**src/rtl/alu_pkg.sv**
```systemverilog
// ---------------------------------------------------------------------------
// alu_pkg
//   Shared definitions for the ALU and its decode/issue stage:
//     - ALU op_code constants (shared with alu)
//     - instruction opcode constants and the largest legal R-type funct
//     - decode_t        : decoded fields of one instruction word (no PC)
//     - issue_bundle_t  : decoded fields plus the PC tag
// ---------------------------------------------------------------------------
package alu_pkg;

    localparam int XLEN = 32;

    // ALU op_code values
    localparam logic [4:0] ALU_ADD  = 5'd0;
    localparam logic [4:0] ALU_AND  = 5'd1;
    localparam logic [4:0] ALU_OR   = 5'd2;
    localparam logic [4:0] ALU_NOR  = 5'd3;
    localparam logic [4:0] ALU_XOR  = 5'd4;
    localparam logic [4:0] ALU_SLL  = 5'd5;
    localparam logic [4:0] ALU_SRL  = 5'd6;
    localparam logic [4:0] ALU_SRA  = 5'd7;
    localparam logic [4:0] ALU_SEQ  = 5'd8;
    localparam logic [4:0] ALU_SNE  = 5'd9;
    localparam logic [4:0] ALU_SLT  = 5'd10;
    localparam logic [4:0] ALU_SGE  = 5'd11;
    localparam logic [4:0] ALU_SGT  = 5'd12;
    localparam logic [4:0] ALU_SLE  = 5'd13;
    localparam logic [4:0] ALU_SLTU = 5'd14;
    localparam logic [4:0] ALU_GTU  = 5'd15;
    localparam logic [4:0] ALU_SUB  = 5'd16;

    // Instruction opcodes (instr[31:26])
    localparam logic [5:0] OPC_RTYPE = 6'h00;
    localparam logic [5:0] OPC_SEQI  = 6'h04;
    localparam logic [5:0] OPC_SNEI  = 6'h05;
    localparam logic [5:0] OPC_ADDI  = 6'h08;
    localparam logic [5:0] OPC_SLTI  = 6'h0A;
    localparam logic [5:0] OPC_SLTIU = 6'h0B;
    localparam logic [5:0] OPC_ANDI  = 6'h0C;
    localparam logic [5:0] OPC_ORI   = 6'h0D;
    localparam logic [5:0] OPC_XORI  = 6'h0E;

    // R-type funct values 0x00..FUNCT_MAX map straight onto op_code
    localparam logic [5:0] FUNCT_MAX = 6'h10;

    typedef struct packed {
        logic [4:0]  op;
        logic        use_imm;
        logic [4:0]  rs;
        logic [4:0]  rt;
        logic [4:0]  rd;
        logic [15:0] imm;
        logic        illegal;
    } decode_t;

    typedef struct packed {
        logic [4:0]      op;
        logic            use_imm;
        logic [4:0]      rs;
        logic [4:0]      rt;
        logic [4:0]      rd;
        logic [15:0]     imm;
        logic            illegal;
        logic [XLEN-1:0] pc;
    } issue_bundle_t;

endpackage

```
**src/rtl/alu_decode_lut.sv**
```systemverilog
// ---------------------------------------------------------------------------
// alu_decode_lut
//   Purely combinational decoder: 32-bit instruction word -> decode_t.
//   Ports:
//     instr  in  [31:0]  instruction word
//     dec    out decode_t decoded op/use_imm/rs/rt/rd/imm/illegal
//   Illegal words keep rs/rt/imm raw but force op=0, use_imm=0, rd=0 so
//   the ALU result is never written back.
// ---------------------------------------------------------------------------
module alu_decode_lut
    import alu_pkg::*;
(
    input  logic [31:0] instr,
    output decode_t     dec
);

    logic [5:0] opcode;
    logic [5:0] funct;
    logic       imm_legal;
    logic [4:0] imm_op;

    assign opcode = instr[31:26];
    assign funct  = instr[5:0];

    always_comb begin
        imm_legal = 1'b1;
        imm_op    = ALU_ADD;
        case (opcode)
            OPC_ADDI:  imm_op = ALU_ADD;
            OPC_ANDI:  imm_op = ALU_AND;
            OPC_ORI:   imm_op = ALU_OR;
            OPC_XORI:  imm_op = ALU_XOR;
            OPC_SLTI:  imm_op = ALU_SLT;
            OPC_SLTIU: imm_op = ALU_SLTU;
            OPC_SEQI:  imm_op = ALU_SEQ;
            OPC_SNEI:  imm_op = ALU_SNE;
            default:   imm_legal = 1'b0;
        endcase
    end

    always_comb begin
        dec         = '0;
        dec.rs      = instr[25:21];
        dec.rt      = instr[20:16];
        dec.imm     = instr[15:0];
        dec.illegal = 1'b1;
        if (opcode == OPC_RTYPE) begin
            if (funct <= FUNCT_MAX) begin
                dec.illegal = 1'b0;
                dec.op      = funct[4:0];
                dec.rd      = instr[15:11];
            end
        end else if (imm_legal) begin
            // I-type writes back to rt
            dec.illegal = 1'b0;
            dec.use_imm = 1'b1;
            dec.op      = imm_op;
            dec.rd      = instr[20:16];
        end
    end

endmodule

```
**src/rtl/alu_issue_stage.sv**
```systemverilog
// ---------------------------------------------------------------------------
// alu_issue_stage
//   Decode-and-issue stage in front of the combinational ALU. Decodes each
//   accepted instruction into an issue bundle held in a registered output
//   with a 2-entry skid buffer (main + skid), and counts illegal words.
//   Ports:
//     clk, rst_n                 clock, synchronous active-low reset
//     in_valid/in_ready          upstream handshake
//     in_instr, in_pc            instruction word and PC tag
//     out_valid/out_ready        downstream handshake
//     out_op, out_use_imm,
//     out_rs, out_rt, out_rd,
//     out_imm, out_illegal,
//     out_pc                     decoded bundle (from the main register)
//     illegal_count              saturating count of illegal words issued
//
//   Handshake: on either side a word moves on a rising edge where valid and
//   ready are both high. out_valid and the bundle only change after such a
//   transfer (or reset). in_ready depends only on rst_n and the skid flag,
//   so out_ready never reaches fetch combinationally, and out_valid is a
//   plain register.
// ---------------------------------------------------------------------------
module alu_issue_stage
    import alu_pkg::*;
#(
    parameter int WIDTH = 32,
    parameter int CNT_W = 16
) (
    input  logic             clk,
    input  logic             rst_n,
    input  logic             in_valid,
    output logic             in_ready,
    input  logic [WIDTH-1:0] in_instr,
    input  logic [WIDTH-1:0] in_pc,
    output logic             out_valid,
    input  logic             out_ready,
    output logic [4:0]       out_op,
    output logic             out_use_imm,
    output logic [4:0]       out_rs,
    output logic [4:0]       out_rt,
    output logic [4:0]       out_rd,
    output logic [15:0]      out_imm,
    output logic             out_illegal,
    output logic [WIDTH-1:0] out_pc,
    output logic [CNT_W-1:0] illegal_count
);

    decode_t          dec;
    decode_t          main_q;
    decode_t          skid_q;
    logic [WIDTH-1:0] main_pc;
    logic [WIDTH-1:0] skid_pc;
    logic             main_valid;
    logic             skid_valid;
    logic [CNT_W-1:0] cnt;
    logic             in_fire;
    logic             out_fire;

    alu_decode_lut u_decode (
        .instr (in_instr[31:0]),
        .dec   (dec)
    );

    assign in_ready = rst_n && !skid_valid;
    assign in_fire  = in_valid && in_ready;
    assign out_fire = main_valid && out_ready;

    always_ff @(posedge clk) begin
        if (!rst_n) begin
            main_q     <= '0;
            skid_q     <= '0;
            main_pc    <= '0;
            skid_pc    <= '0;
            main_valid <= 1'b0;
            skid_valid <= 1'b0;
        end else if (out_fire) begin
            // in_ready is low whenever skid is full, so at most one source
            // refills main here and ordering is preserved.
            if (skid_valid) begin
                main_q     <= skid_q;
                main_pc    <= skid_pc;
                skid_valid <= 1'b0;
            end else if (in_fire) begin
                main_q  <= dec;
                main_pc <= in_pc;
            end else begin
                main_valid <= 1'b0;
            end
        end else if (in_fire) begin
            if (!main_valid) begin
                main_q     <= dec;
                main_pc    <= in_pc;
                main_valid <= 1'b1;
            end else begin
                skid_q     <= dec;
                skid_pc    <= in_pc;
                skid_valid <= 1'b1;
            end
        end
    end

    always_ff @(posedge clk) begin
        if (!rst_n) begin
            cnt <= '0;
        end else if (out_fire && main_q.illegal && (cnt != '1)) begin
            cnt <= cnt + 1'b1;
        end
    end

    assign out_valid     = main_valid;
    assign out_op        = main_q.op;
    assign out_use_imm   = main_q.use_imm;
    assign out_rs        = main_q.rs;
    assign out_rt        = main_q.rt;
    assign out_rd        = main_q.rd;
    assign out_imm       = main_q.imm;
    assign out_illegal   = main_q.illegal;
    assign out_pc        = main_pc;
    assign illegal_count = cnt;

endmodule

```
**config.mk**
```make
export PLATFORM = asap7
export DESIGN_NAME = alu_issue_stage
export DESIGN_NICKNAME = d
export VERILOG_FILES = /design/src/rtl/alu_pkg.sv /design/src/rtl/alu_decode_lut.sv /design/src/rtl/alu_issue_stage.sv
export SDC_FILE = /design/constraint.sdc
export NUM_CORES = 1
export LEC_CHECK = 0
export BUFFER_PORTS_ARGS = -buffer_cell BUFx2_ASAP7_75t_R
export CORE_MARGIN = 1
export CORE_UTILIZATION = 54
export CORNER = TC
export CTS_CLUSTER_SIZE = 40
export DETAILED_ROUTE_END_ITERATION = 12
export HOLD_SLACK_MARGIN = 2.0
export PLACE_DENSITY = 0.79
export SYNTH_ARGS = -nofsm -noshare
export SYNTH_HDL_FRONTEND = slang
export SYNTH_SLANG_ARGS = --single-unit
```
**constraint.sdc**
```tcl
# times in ps, capacitances in fF
create_clock -name clk -period 315 [get_ports clk]
set_input_delay 47.25 -clock clk [delete_from_list [all_inputs] [get_ports clk]]
set_output_delay 47.25 -clock clk [all_outputs]
set_load 1 [all_outputs]
```
==> impl_metrics.json, run 1 <==
{
  "h-tree-depth": 4,
  "clkLatencyLatePin_ps": 84,
  "setup_ws_ps": 24.0,
  "start_util_pct": 55.1,
  "worstPathCellList": "BUFx3 > INVx1 > OR5x1 > BUFx24 > NAND2x1 > OA211x2",
  "slew_headroom_pct": 32.3,
  "endpoint_kind": "flop",
  "rows": 50,
  "synthFlopType": "DFFHQNx1",
  "timing.rr.start": "skid_valid",
  "synth_commonest_cells": "DFFHQNx1 (158), INVx1 (154), OA211x2 (71), NAND2x1 (55), BUFx2 (45)",
  "stdcell_count": 1063,
  "numCtsBuffers": 17,
  "p_clk_share_pct": 43.0,
  "worstMarginPinSlew_ps": 217,
  "leakage_nw": 115,
  "cts_max_path_buffers": 2,
  "place_inst": 990,
  "critPathLaunchType": "flop",
  "p_seq_share_pct": 46.3,
  "critPathKind": "reg2reg",
  "maxCapViolCount": 0,
  "cts.clk_slew.worst_paths_ps": 17,
  "detail_route.vias_per_cell": 6.94,
  "syn_to_final_growth_pct": 20.2,
  "cts_root_buffer": "BUFx4",
  "hold_viol": 0,
  "nNetsFinal": 1018,
  "dieArea_um2": 248,
  "synth_top_area_share_pct": 45.1,
  "drc": 0,
  "synth.distinct_cells": 33,
  "hold_path.class": "in2reg",
  "setup_viol_count_final": 0,
  "preCtsSetupSlack_ps": 21.8,
  "die_x_um": 15.8,
  "drv_slew": 0,
  "syn_area_um2": 102,
  "synthTopCellsByArea": "DFFHQNx1 (45%), OA211x2 (8.1%), INVx1 (6.6%), AO221x1 (5.6%), AOI21x1 (4.8%)",
  "fin_crit_sh_pct": 92.4,
  "fmax_mhz": 3440,
  "place.gp.congestion": 0.548,
  "yosys.area.top_type": "DFFHQNx1",
  "grt_pass1_vias": 7056,
  "drive_gt1_share_pct": 41.2,
  "p_int_mw": 1.07,
  "worstPathRequired_ps": 383,
  "clock_skew_ps": 5.40,
  "cp.arrival_ps": 359,
  "drtIter0Drc": 164,
  "combPwrFrac_pct": 10.7,
  "worstPathMaxFanout": 118,
  "ys_seq_elements": 158,
  "drt-total-wl_um": 1980,
  "netSwitchingFraction_pct": 23.6,
  "setup-tns-final_ps": 0,
  "dpl.hpwl_um": 1280,
  "power_density_nw_per_um2": 11400,
  "cts_setup_buffers": 0,
  "syn_inst": 778,
  "postRouteAntennaNets": 0,
  "grt.total_usage_pct": 9.72,
  "core-area_um2": 185,
  "grt_pass1_wl_um": 3190,
  "hold_start": "in_pc[15]",
  "clock-sinks": 158,
  "crit_path_max_incr_delay_ps": 55,
  "synth_nets": 846,
  "antennaDiodeCount": 0,
  "cts_tree": "built",
  "drt_first_pass_iters": 4,
  "async_flop_share_pct": 0,
  "min_period_ps": 291,
  "synth_most_common_cell": "DFFHQNx1",
  "post_synth.cell_area_avg_um2": 0.131,
  "wl_per_cell_um": 1.87,
  "vdd_drop_max_uv": 4050,
  "status": "complete, no violations",
  "slowest_stage": "DFFHQNx1",
  "die_y_um": 15.8,
  "grt_max_degree": 120,
  "ys_seq_area_share_pct": 45.1,
  "num_io_pins": 156,
  "startpoint": "skid_valid",
  "grt_setup_unrepaired": "no",
  "num_vias": 7381,
  "grt_overflow": 0,
  "io_buffers": 155,
  "ys_warn_count": 1,
  "p_sw_uw": 329
}
-- metrics by stage --
step / power [mW] / hold slack (ps) / util (%) / instance area, um2
after floorplan: 0.760 / 51.4 / - / 102
after global placement: 0.805 / 52.7 / 61.4 / 114
after detailed placement: 0.806 / 53.0 / 61.4 / 114
after CTS: 1.40 / 3.11 / 66.2 / 123
after global routing: 1.43 / 2.89 / 66.3 / 123
final: 1.39 / 8.29 / 66.3 / 123
-- worst max-delay path: cells and delay by family (launching register included) --
family | cells | cell delay, ps
DFF | 1 | 55
AOI/OAI and AO/OA | 1 | 31
and+or+nand+nor | 2 | 76
buffers and inverters | 3 | 75
-- final cells by class --
class,count,area (um2)
sequential,158,46.1
multi-input combinational,407,44.8
clock buffer,24,5.23
fill,926,62.4
clock inverter,8,0.729
timing repair buffer,211,16.2
inverter,155,6.81
tap,100,2.92
-- final timing paths --
path / slack [ps] / depth (start not counted) / end
worst max-delay path: 24 / 6 / skid_pc[28]
worst min-delay path: 8 / 3 / out_pc[15]
worst max register to register: 24 / 6 / skid_pc[28]
worst min register to register: 53 / 1 / out_imm[8]
-- power by group through the flow --
stage          combinational, mW  clock (mW)  sequential (mW)
2_1_floorplan             0.0964           0            0.663
3_3_place_gp               0.139           0            0.666
3_5_place_dp               0.140           0            0.666
4_1_cts                    0.149       0.605            0.647
5_1_grt                    0.157       0.624            0.646
6_report                   0.149       0.600            0.646
-- registers in the layout, indices dropped and copies added, names as in the netlist --
signal and count:
out_illegal 1, out_rs 5, illegal_count 16, skid_q 38
out_use_imm 1, out_rt 5, out_imm 16, out_op 5
out_rd 5, skid_valid 1, out_pc 32, skid_pc 32
out_valid 1
-- cells by family (layout without fill, tap and decap cells) --
family,Yosys count,count (layout),share of synthesized area [%]
compound gates,238,238,28.4
xor+xnor,6,6,0.985
buf+inv,213,398,11.1
flops,158,158,45.1
simple gates,163,163,14.4
-- metal layers --
metal | global-route usage (%) | up-vias | wire length, um
M3 | 19.1 | 441 | 944
M7 | 0 | - | 0
M6 | 0 | 0 | 0
M1 | - | 2978 | -
M5 | 3.48 | 0 | 90
M2 | 21.5 | 3863 | 749
M4 | 3.48 | 99 | 199
-- placed cells by master, fill, tap and decap left out, types with 8 or more instances in the layout --
cell	netlist	final
AO21x1	8	8
AND3x1	15	15
AO22x1	28	28
OR2x2	20	20
OA211x2	71	71
AO221x1	39	39
INVx1	154	154
OAI21x1	17	17
BUFx10	0	17
BUFx3	10	10
NAND2x1	55	53
OR4x1	10	10
DFFHQNx1	158	158
OR3x1	21	21
AOI21x1	42	42
BUFx2	45	196
AND2x2	25	25
OA21x2	22	22
-- timing repair --
action / CTS / global route
endpoints found under the setup margin: 0 / 55
endpoints found under the hold margin: 39 / 1
resized for setup: 0 / 2
hold buffers: 40 / 1
Power figures use the tool's default switching activity.
==> inputs of run 2 (changes only) <==
Settings changed: CTS_BUF_LIST set to BUFx2_ASAP7_75t_R, RECOVER_POWER set to 25, SLEW_MARGIN set to 25.
==> run 2 against run 1 <==
Clock power down 50%; cell area up 1.7%; routed wire length up 5.7%; clock skew up 1.5 ps; sequential power down 1%; core utilization up 1.1 points; first-iteration DRC count up 2.4%; global-route usage up 0.063 points; final cell count up 6.2%; largest cell class unchanged.
==> impl_metrics.json, run 2 (synthesized netlist as in run 1, its figures left out) <==
{
  "drt_first_pass_iters": 4,
  "cp.arrival_ps": 375,
  "clock_skew_ps": 6.88,
  "critPathLaunchType": "flop",
  "grt_setup_unrepaired": "no",
  "final_common_cell": "BUFx2",
  "dpl.hpwl_um": 1280,
  "fin_crit_sh_pct": 96.6,
  "start_util_pct": 55.1,
  "drc": 0,
  "cts_max_path_buffers": 2,
  "slew_headroom_pct": 37.3,
  "multiInputGateArea_um2": 44.9,
  "core-area_um2": 185,
  "drt-total-wl_um": 2100,
  "num_io_pins": 156,
  "die_x_um": 15.8,
  "clkLatencyLatePin_ps": 84,
  "worstPathRequired_ps": 385,
  "leakage_nw": 116,
  "status": "complete, no violations",
  "postRouteAntennaNets": 0,
  "power_density_nw_per_um2": 8830,
  "setup-tns-final_ps": 0,
  "cts_tree": "built",
  "cts_root_buffer": "BUFx2",
  "regArea_um2": 46.1,
  "top_register": "skid_q",
  "maxUsedRoutingLayer": "M5",
  "layout_common_cells": "BUFx2 (273), DFFHQNx1 (157), INVx1 (153)",
  "place_area_um2": 114,
  "grt_overflow": 0,
  "antennaDiodeCount": 0,
  "syn_to_final_growth_pct": 22.2,
  "grt.total_usage_pct": 9.78,
  "drive_gt1_share_pct": 45.3,
  "clock-sinks": 158,
  "maxCapViolCount": 0,
  "place.gp.congestion": 0.548,
  "worstPathMaxFanout": 53,
  "wl_m4_um": 206,
  "h-tree-depth": 4,
  "die_y_um": 15.8,
  "fmax_mhz": 3290,
  "setup_viol_count_final": 0,
  "hold_viol": 0,
  "endpoint_kind": "flop",
  "drtIter0Drc": 168,
  "nNetsFinal": 1084,
  "wl_per_cell_um": 1.86,
  "num_vias": 7758,
  "numCtsBuffers": 17,
  "vdd_drop_max_uv": 3660,
  "wl_m2_um": 778,
  "cts.clk_slew.worst_paths_ps": 42,
  "dr_wl_m3_um": 1020,
  "worstMarginPinSlew_ps": 200,
  "hold_path.class": "in2reg",
  "rows": 50,
  "grt_pass1_vias": 7171,
  "fillers": 905,
  "min_period_ps": 304,
  "detail_route.vias_per_cell": 6.87,
  "preCtsSetupSlack_ps": 21.8,
  "largest_register_ffs": 38,
  "dieArea_um2": 248,
  "io_buffers": 155,
  "setup_ws_ps": 10.7,
  "grt_max_degree": 120,
  "critPathKind": "reg2reg",
  "grt_pass1_wl_um": 3210,
  "drv_slew": 0,
  "design_area_um2": 125
}
[run 2: path summary, 6_finish.rpt]
path / from / end / slack [ps] / depth (start not counted)
worst max-delay path: out_valid / skid_q[27] / 11 / 5
worst min-delay path: in_instr[1] / skid_q[2] / 14 / 3
worst max register to register: out_valid / skid_q[27] / 11 / 5
worst min register to register: out_imm[8] / out_imm[8] / 51 / 1
[run 2: layer usage]
| metal | track usage [%] | vias up |
|---|---|---|
| M7 | 0 | - |
| M1 | - | 3110 |
| M3 | 19.3 | 447 |
| M4 | 3.45 | 101 |
| M2 | 21.6 | 4100 |
| M6 | 0 | 0 |
| M5 | 3.48 | 0 |
[run 2: report_power, final]
group | switching [mW] | internal (mW) | total (mW)
Clock | 0.223 | 0.0759 | 0.299
Combinational | 0.0779 | 0.0862 | 0.164
Sequential | 0.0163 | 0.622 | 0.639
Total | 0.318 | 0.784 | 1.10
[run 2: repair_timing]
item | 4_1_cts | 5_1_grt
endpoints found under the hold margin | 106 | 35
hold buffers | 66 | 35
setup endpoints to repair | 0 | 31
setup buffers | 0 | 4
resized for setup | 0 | 5
[run 2: layout make-up]
type / instances / share of cell area, %
timing repair buffer: 277 / 17.4
clock buffer: 17 / 0.993
clock inverter: 15 / 0.981
tap: 100 / 2.34
multi-input combinational: 407 / 35.9
sequential: 158 / 36.9
inverter: 155 / 5.47
[run 2: worst max-delay path: stages (launching register included)]
cell	delay, ps
DFFHQNx2	85
OR5x1	58
BUFx24	33
BUFx24	29
NAND2x1	25
OA211x2	30
[run 2: per-stage QoR]
step	total power [mW]	util (%)	hold WS [ps]	instances
2_1_floorplan	0.760	-	51.4	778
3_3_place_gp	0.805	61.4	52.7	990
3_5_place_dp	0.806	61.4	53.0	990
4_1_cts	1.10	65.3	2.11	1088
5_1_grt	1.13	67.4	2.78	1129
6_report	1.10	67.4	13.7	1129
==> inputs of run 3 (changes only) <==
Settings changed: CTS_BUF_LIST BUFx2_ASAP7_75t_R to BUFx4_ASAP7_75t_R.
==> run 3 against run 2 <==
Maximum frequency grew 0.92%; global-route usage decreased by 0.16 points; die area did not move; first-iteration DRC count increased by 8.9%; clock-buffer cell count unchanged; critical endpoint is now skid_q[13].
==> impl_metrics.json, run 3 (synthesized netlist as in run 1, its figures left out) <==
{
  "wl_m2_um": 768,
  "cp.arrival_ps": 364,
  "worstMarginPinSlew_ps": 194,
  "grt_pass1_vias": 7019,
  "fmax_mhz": 3320,
  "cts_tree": "built",
  "drv_slew": 0,
  "worstPathMaxFanout": 54,
  "slew_headroom_pct": 39.3,
  "drt_first_pass_iters": 4,
  "syn_to_final_growth_pct": 18.2,
  "antennaDiodeCount": 0,
  "min_period_ps": 301,
  "setup-tns-final_ps": 0,
  "grt_max_degree": 120,
  "leakage_nw": 112,
  "drtIter0Drc": 183,
  "top_register": "skid_q",
  "hold_path.class": "in2reg",
  "grt.total_usage_pct": 9.62,
  "setup_viol_count_final": 0,
  "largest_register_ffs": 38,
  "grt_overflow": 0,
  "drive_gt1_share_pct": 41.6,
  "setup_ws_ps": 13.5,
  "detail_route.vias_per_cell": 6.93,
  "core-area_um2": 185,
  "place.gp.congestion": 0.548,
  "clock_skew_ps": 4.84,
  "postRouteAntennaNets": 0,
  "cts.clk_slew.worst_paths_ps": 26,
  "critPathKind": "reg2reg",
  "final_common_cell": "BUFx2",
  "drc": 0,
  "h-tree-depth": 4,
  "num_io_pins": 156,
  "nNetsFinal": 1021,
  "clkLatencyLatePin_ps": 76,
  "drt-total-wl_um": 2010,
  "clock-sinks": 158,
  "cts_max_path_buffers": 2,
  "worstPathRequired_ps": 378,
  "numCtsBuffers": 17,
  "hold_viol": 0,
  "vdd_drop_max_uv": 3150,
  "endpoint_kind": "flop",
  "dr_wl_m3_um": 947,
  "wl_per_cell_um": 1.88,
  "grt_setup_unrepaired": "no",
  "maxCapViolCount": 0,
  "place_area_um2": 114,
  "design_area_um2": 121,
  "rows": 50,
  "dpl.hpwl_um": 1280,
  "finalPower_mw": 1.13,
  "fin_crit_sh_pct": 95.7,
  "die_x_um": 15.8,
  "die_y_um": 15.8,
  "status": "complete, no violations",
  "preCtsSetupSlack_ps": 21.8,
  "start_util_pct": 55.1,
  "num_vias": 7388,
  "layout_common_cells": "BUFx2 (195), DFFHQNx1 (158), INVx1 (153)",
  "power_density_nw_per_um2": 9380,
  "wl_m4_um": 197,
  "dieArea_um2": 248,
  "grt_pass1_wl_um": 3160,
  "critPathLaunchType": "flop",
  "cts_root_buffer": "BUFx4",
  "io_buffers": 155
}
run 3: power by group:
part           switching (mW)  internal, mW  total (mW)  leakage, nW
combinational          0.0738        0.0764       0.150         73.8
sequential             0.0160         0.624       0.640         35.0
clock                   0.223         0.118       0.341         3.41
run 3: per-stage QoR:
stage,std cells,utilization (%),hold WS [ps]
after floorplan,778,-,51.4
after global placement,990,61.4,52.7
after detailed placement,990,61.4,53.0
after CTS,1054,64.3,2.05
after global routing,1066,65.2,3.98
final,1066,65.2,10.9
run 3: worst max-delay path, cell delays in order, from the launching register on:
cell and delay [ps]:
DFFHQNx1 80, OR5x1 61, BUFx24 33, BUFx24 29
NAND2x2 27, OA211x2 30
run 3: final timing paths:
path,endpoint,from,cells past startpoint,slack (ps)
setup / recovery,skid_q[13],out_valid,5,14
hold / removal,skid_q[5],in_instr[4],2,11
setup reg to reg,skid_q[13],out_valid,5,14
hold reg to reg,out_imm[8],out_imm[8],1,52
run 3: cell type report:
class / instances / area [um2]
Clock buffer: 17 / 1.74
Clock inverter: 15 / 1.22
Fill cell: 942 / 64.5
Inverter: 155 / 6.82
Multi-Input combinational cell: 407 / 44.9
Sequential cell: 158 / 46.1
Tap cell: 100 / 2.92
Timing Repair Buffer: 214 / 17.0
run 3: what timing repair did:
action / CTS / global route
hold endpoints to repair: 31 / 8
gates resized for setup: 0 / 5
setup buffers: 0 / 2
endpoints found under the setup margin: 0 / 52
hold buffers: 32 / 8
run 3: routing by layer:
layer  GRT usage (%)  share of wire [%]  vias to the layer above
M1                 -                  -                     2984
M2              21.3                 38                     3868
M3              18.9                 47                      437
M4              3.34                9.8                       99
M5              3.62                4.7                        0
M6                 0                  0                        0
M7                 0                  0                        -
